**src/rtl/grayscale_stream.sv**
```systemverilog
// grayscale_stream: three-stage valid/ready RGB-to-grayscale converter.
// Per-pixel mode select (luma, average, max, green), SOF/EOL sideband
// carried with each pixel, and a saturating per-frame output pixel counter.
// Optional build macro: GRAYSCALE_ROUNDING_EN (round-half-up for modes 0/1).
module grayscale_stream #(
    parameter int unsigned P_PIXEL_DEPTH    = 24,
    parameter int unsigned P_SUBPIXEL_DEPTH = P_PIXEL_DEPTH / 3,
    parameter int unsigned P_COUNT_WIDTH    = 20
) (
    input  logic                        I_CLK,
    input  logic                        I_RESET,
    input  logic [P_PIXEL_DEPTH-1:0]    I_PIXEL,
    input  logic [1:0]                  I_MODE,
    input  logic                        I_SOF,
    input  logic                        I_EOL,
    input  logic                        I_VALID,
    output logic                        O_READY,
    output logic [P_SUBPIXEL_DEPTH-1:0] O_PIXEL,
    output logic                        O_SOF,
    output logic                        O_EOL,
    output logic                        O_VALID,
    input  logic                        I_READY,
    output logic [P_COUNT_WIDTH-1:0]    O_PIXEL_COUNT
);

    localparam int unsigned SW    = P_SUBPIXEL_DEPTH;
    localparam int unsigned CW    = 8;
    localparam int unsigned PW    = SW + CW;
    localparam int unsigned SUMW  = SW + 10;
    localparam int unsigned FRAC  = 8;

`ifdef GRAYSCALE_ROUNDING_EN
    localparam logic [SUMW-1:0] ROUND = SUMW'(128);
`else
    localparam logic [SUMW-1:0] ROUND = '0;
`endif

    localparam logic [1:0] MODE_LUMA = 2'd0;
    localparam logic [1:0] MODE_AVG  = 2'd1;
    localparam logic [1:0] MODE_MAX  = 2'd2;

    // Handshake and stall control
    logic s3_load;
    logic s2_load;
    logic s1_load;
    logic out_xfer;

    // Stage 1 registers
    logic          s1_valid;
    logic [1:0]    s1_mode;
    logic          s1_sof;
    logic          s1_eol;
    logic [PW-1:0] s1_prod_r;
    logic [PW-1:0] s1_prod_g;
    logic [PW-1:0] s1_prod_b;
    logic [SW-1:0] s1_r;
    logic [SW-1:0] s1_g;
    logic [SW-1:0] s1_b;

    // Stage 2 registers
    logic            s2_valid;
    logic [1:0]      s2_mode;
    logic            s2_sof;
    logic            s2_eol;
    logic [SUMW-1:0] s2_sum;
    logic [SW-1:0]   s2_max;
    logic [SW-1:0]   s2_g;

    // Combinational datapath
    logic [SW-1:0]      in_r;
    logic [SW-1:0]      in_g;
    logic [SW-1:0]      in_b;
    logic [CW-1:0]      coef_r;
    logic [CW-1:0]      coef_g;
    logic [CW-1:0]      coef_b;
    logic [SUMW-1:0]    s1_sum;
    logic [SW-1:0]      s1_max;
    logic [SUMW-FRAC-1:0] sum_hi;
    logic [SW-1:0]      s3_result;
    logic               unused_sum_bits;

    assign in_r = I_PIXEL[3*SW-1 -: SW];
    assign in_g = I_PIXEL[2*SW-1 -: SW];
    assign in_b = I_PIXEL[SW-1:0];

    // Bubble-collapsing stall chain; ready path is combinational from I_READY
    assign s3_load  = ~O_VALID | I_READY;
    assign s2_load  = ~s2_valid | s3_load;
    assign s1_load  = ~s1_valid | s2_load;
    assign O_READY  = s1_load & ~I_RESET;
    assign out_xfer = O_VALID & I_READY;

    // Coefficient select for the weighted-sum modes
    always_comb begin
        coef_r = CW'(77);
        coef_g = CW'(150);
        coef_b = CW'(29);
        if (I_MODE == MODE_AVG) begin
            coef_r = CW'(85);
            coef_g = CW'(86);
            coef_b = CW'(85);
        end
    end

    // Weighted sum and channel max feeding stage 2
    always_comb begin
        s1_sum = SUMW'(s1_prod_r) + SUMW'(s1_prod_g) + SUMW'(s1_prod_b);
        if (s1_mode == MODE_LUMA || s1_mode == MODE_AVG) begin
            s1_sum = s1_sum + ROUND;
        end
        s1_max = s1_r;
        if (s1_g > s1_max) begin
            s1_max = s1_g;
        end
        if (s1_b > s1_max) begin
            s1_max = s1_b;
        end
    end

    // Final mode selection feeding the output stage
    assign sum_hi          = s2_sum[SUMW-1:FRAC];
    assign unused_sum_bits = ^{s2_sum[FRAC-1:0], sum_hi[SUMW-FRAC-1:SW]};

    always_comb begin
        s3_result = sum_hi[SW-1:0];
        if (s2_mode == MODE_MAX) begin
            s3_result = s2_max;
        end else if (s2_mode == 2'd3) begin
            s3_result = s2_g;
        end
    end

    // Stage 1: capture mode/sideband and channel x coefficient products
    always_ff @(posedge I_CLK or posedge I_RESET) begin
        if (I_RESET) begin
            s1_valid  <= 1'b0;
            s1_mode   <= '0;
            s1_sof    <= 1'b0;
            s1_eol    <= 1'b0;
            s1_prod_r <= '0;
            s1_prod_g <= '0;
            s1_prod_b <= '0;
            s1_r      <= '0;
            s1_g      <= '0;
            s1_b      <= '0;
        end else if (s1_load) begin
            s1_valid  <= I_VALID;
            s1_mode   <= I_MODE;
            s1_sof    <= I_SOF;
            s1_eol    <= I_EOL;
            s1_prod_r <= PW'(in_r) * PW'(coef_r);
            s1_prod_g <= PW'(in_g) * PW'(coef_g);
            s1_prod_b <= PW'(in_b) * PW'(coef_b);
            s1_r      <= in_r;
            s1_g      <= in_g;
            s1_b      <= in_b;
        end
    end

    // Stage 2: weighted sum, channel max and green passthrough
    always_ff @(posedge I_CLK or posedge I_RESET) begin
        if (I_RESET) begin
            s2_valid <= 1'b0;
            s2_mode  <= '0;
            s2_sof   <= 1'b0;
            s2_eol   <= 1'b0;
            s2_sum   <= '0;
            s2_max   <= '0;
            s2_g     <= '0;
        end else if (s2_load) begin
            s2_valid <= s1_valid;
            s2_mode  <= s1_mode;
            s2_sof   <= s1_sof;
            s2_eol   <= s1_eol;
            s2_sum   <= s1_sum;
            s2_max   <= s1_max;
            s2_g     <= s1_g;
        end
    end

    // Stage 3: output register, holds while downstream stalls
    always_ff @(posedge I_CLK or posedge I_RESET) begin
        if (I_RESET) begin
            O_VALID <= 1'b0;
            O_PIXEL <= '0;
            O_SOF   <= 1'b0;
            O_EOL   <= 1'b0;
        end else if (s3_load) begin
            O_VALID <= s2_valid;
            O_PIXEL <= s3_result;
            O_SOF   <= s2_sof;
            O_EOL   <= s2_eol;
        end
    end

    // Output pixel counter: restarts at 1 on SOF transfers, saturates at all-ones
    always_ff @(posedge I_CLK or posedge I_RESET) begin
        if (I_RESET) begin
            O_PIXEL_COUNT <= '0;
        end else if (out_xfer) begin
            if (O_SOF) begin
                O_PIXEL_COUNT <= P_COUNT_WIDTH'(1);
            end else if (~&O_PIXEL_COUNT) begin
                O_PIXEL_COUNT <= O_PIXEL_COUNT + P_COUNT_WIDTH'(1);
            end
        end
    end

endmodule

```
**config.mk**
```make
export PLATFORM = ihp-sg13g2
export DESIGN_NAME = grayscale_stream
export DESIGN_NICKNAME = d
export VERILOG_FILES = /design/src/rtl/grayscale_stream.sv
export SDC_FILE = /design/constraint.sdc
export NUM_CORES = 1
export LEC_CHECK = 0
export ABC_AREA = 0
export ABC_CLOCK_PERIOD_IN_PS = 3730
export BUFFER_PORTS_ARGS = -buffer_cell sg13g2_buf_4
export CORE_MARGIN = 20
export CORE_UTILIZATION = 31
export DETAILED_ROUTE_END_ITERATION = 7
export HOLD_SLACK_MARGIN = 0.03
export SLEW_MARGIN = 10
export SYNTH_ARGS = -nofsm -noshare
export SYNTH_HDL_FRONTEND = slang
export SYNTH_SLANG_ARGS = --single-unit
```
**constraint.sdc**
```tcl
create_clock -name I_CLK -period 3.73 [get_ports I_CLK]
set_input_delay 0.373 -clock I_CLK [delete_from_list [all_inputs] [get_ports I_CLK]]
set_output_delay 0.373 -clock I_CLK [all_outputs]
set_load 0.1 [all_outputs]
```
==> impl_results.md <==
- Run status: finished, violations left
- Failing checks: fanout limit
- H-Tree Depth: 5
- Critical setup path kind: flop to flop
- Post-Route WL: 48.0 mm
- Post-Route Setup TNS: 0 ps
- WP data required: 3980 ps
- Worst-path clk slew: 30 ps
- Max-fanout violation count: 1
- Max-cap viol count: 0
- Psw: 0.00218 W
- Std-Cell Core Area: 0.0727 mm²
- Sequential power share: 37.9%
- Router iterations before antenna repair: 5
- WL/cell: 26.1 µm
- Vias in the first global route: 11,900
- Critical Path End: s2_max[1]
- Crit Path Max Fanout: 8
- Non-Filler Cell Area, Final: 0.0242 mm²
- Xor-xnor portion of the synthesized cell area: 9.94%
- Metal2 Wirelength: 24.4 mm
- Internal power: 0.00458 W
- WL Metal3: 21.7 mm
- Max rail drop VDD: 7.34 mV
- Avg Synthesized Cell Area: 12.6 µm²
- Hold Buf Count CTS: 0
- Sw Ratio: 32.2%
- Detail-routed via count per cell: 6.67
- Logic pwr share: 35.8%
- CTS Sinks: 129
- Setup slack, reg-to-reg: 810 ps
- # IOs: 64
- RSZ-0062 raised after global routing: false
- Critical Path AT: 3170 ps
- PostCTS Resize Cnt: 0
- Worst r2r path cells: 16
- Period utilisation layout: 78.4%
- Final Slew Violations: 0
- Tot GR Track Use: 6.36%
- Die Ht: 311 µm
- Seq/Total Area, Yosys: 27.7%
- Most frequent cells in the layout: o21ai_1 (248), nand2_1 (174), buf_1 (152), nor2_1 (135), dfrbpq_1 (129)
- 1st-iter DRT viols: 825
- Combinational family with the most area after synthesis: simple AND/OR/NAND/NOR gates
- Final-report setup violation count: 0
- Post-CTS setup buffer count: 0
- Simple-Gate Fraction of Synth Area: 25.3%
- Clock power share: 26.4%
- Tap Count: 0
- Setup Skew: 8.98 ps
- Diodes inserted: 0
- Worst slew pin tran: 421 ps
- Minimum clock period: 2920 ps
- Initial Utilization: 31.4%
- DP Wirelength: 38.6 mm
- Final RePlAce weighted congestion: 0.495
- Synthesized flop and latch total: 129
- Global-route wire length before repair: 75.7 mm
- Max Root-Sink Buffers: 3
- Yosys cell types: 37
- Pwr/cell area: 279 mW/mm²
- Synth-to-Final Area Change: 6.30%
- Die width: 311 µm
- Placed Area: 0.0227 mm²
- CTS tree: built
- CTS Buf Count: 49
- Worst-skew pair later-pin latency: 370 ps
- Post-synthesis mux area share: 3.67%
- Clock root buffer: buf_8
- Vias: 12,300
- Routed Antenna Nets: 0
- Final net count: 1,876
- Reg2reg start: s1_r[1]
- Die Area: 0.0968 mm²
- Final hold vios: 0
- Ys Warns: 1
- Worst setup SP type: flop
- Syn Inst Count: 1,801
- End of the worst register-to-register path: s2_max[1]
- Grt ovf: 0
- Crit. End Element: flop
- WL Metal4: 1.84 mm
- Complex-gate fraction of the synthesized area: 22.2%
- Hold crit path type: primary input to flop
- Post-synth design cell area: 0.0228 mm²
- Site Rows: 71
- IO buf count: 63
- Most common cell after layout, fill and taps aside: o21ai_1
- FMAX: 342 MHz
- Initial antenna violation count: 0
- Share of cells above drive strength 1: 6.89%
- Post-route DRC: 0
- Pin count of the biggest net entering global routing: 17
- Slew headroom: 83.2%
- Critical Path Source: s1_r[1]
- Leakage: 3150 nW
- Synthesized net count: 1,833
- Fill cells: 4,814
[cells in the mapped netlist (all sizes together)]
cell | instances | area, µm²
o21ai | 248 | 2250
buf | 228 | 2140
nand2 | 174 | 1260
nor2 | 135 | 980
a21oi | 129 | 1190
dfrbpq | 129 | 6320
xnor2 | 121 | 1760
inv | 74 | 405
nand3 | 74 | 671
nand2b | 54 | 490
nor3 | 54 | 497
a21o | 46 | 584
a221oi | 45 | 653
mux2 | 44 | 798
and2 | 41 | 376
a22oi | 35 | 380
xor2 | 35 | 508
nor2b | 27 | 249
or2 | 24 | 218
and3 | 19 | 241
nand4 | 18 | 196
nor4 | 14 | 152
nand3b | 13 | 165
and4 | 8 | 116
or3 | 6 | 76.2
or4 | 5 | 72.6
mux4 | 1 | 38.1
[cells by family after synthesis]
kind of cell,Yosys count
xor+xnor,156
compound gates,503
simple gates,666
flops,129
mux,45
buf+inv,302
[critical path, cell delays in order, from the launching register on]
cell and delay [ps]:
dfrbpq_1 230, buf_1 170, xor2_1 130, a21oi_1 40, nand4_1 80, nand4_1 350
inv_1 150, o21ai_1 200, buf_1 190, and3_1 120, or2_1 120, a221oi_1 170
o21ai_1 130, nor4_1 180, buf_1 200, mux2_1 210, mux2_1 120
[worst min path at each step]
stage	from	to	slack [ps]	depth (start not counted)
2_1_floorplan	s1_mode[1]	s1_mode[1]	260	2
3_3_place_gp	s2_g[2]	s2_g[2]	270	2
3_5_place_dp	O_PIXEL[7]	O_PIXEL[7]	280	2
4_1_cts	I_VALID	s1_valid	160	2
5_1_grt	I_VALID	s1_valid	170	2
6_report	I_VALID	s1_valid	180	2
[stage by stage]
step | util [%] | hold slack [ps] | total power, W | instances | worst slack (ps)
after floorplan | - | 263 | 0.00455 | 1801 | 735
after global routing | 33.3 | 166 | 0.00713 | 1843 | 647
final | 33.3 | 181 | 0.00676 | 1843 | 807
after detailed placement | 31.3 | 280 | 0.00499 | 1793 | 804
after global placement | 31.3 | 274 | 0.00490 | 1793 | 935
after CTS | 33.3 | 160 | 0.00678 | 1843 | 855
[power groups by stage]
stage	registers, W	logic [W]	clock network [W]
global route	0.00260	0.00267	0.00186
detailed placement	0.00258	0.00241	0
CTS	0.00257	0.00242	0.00180
finish	0.00256	0.00242	0.00178
global placement	0.00256	0.00234	0
floorplan	0.00261	0.00193	0
[flip-flops by register name (all words and copies together), names as in the netlist]
name           count
s2_max             8
O_VALID            1
s1_eol             1
s1_prod_r         13
s1_b               8
s1_valid           1
s1_sof             1
s2_eol             1
O_PIXEL            8
s1_prod_g         15
s1_g               7
s2_g               8
s2_mode            2
s1_mode            2
O_PIXEL_COUNT     20
O_EOL              1
s2_sum             8
s2_valid           1
s1_r               8
s1_prod_b         13
s2_sof             1
O_SOF              1
[routing by layer]
metal / part of all wire, % / track usage (%)
Metal2: 51 / 15.4
Metal3: 45 / 10.4
Metal4: 3.8 / 0.188
Metal5: 0.060 / 0
[layout make-up]
class / instances / area [µm²] / share of cell area [%]
clock buffer: 49 / 1500 / 6.21
clock inverter: 1 / 5.44 / 0.0225
inverter: 74 / 405 / 1.67
multi-input combinational: 1370 / 13900 / 57.5
sequential: 129 / 6320 / 26.1
timing repair buffer: 220 / 2060 / 8.52
(Power assumes the default switching activity.)
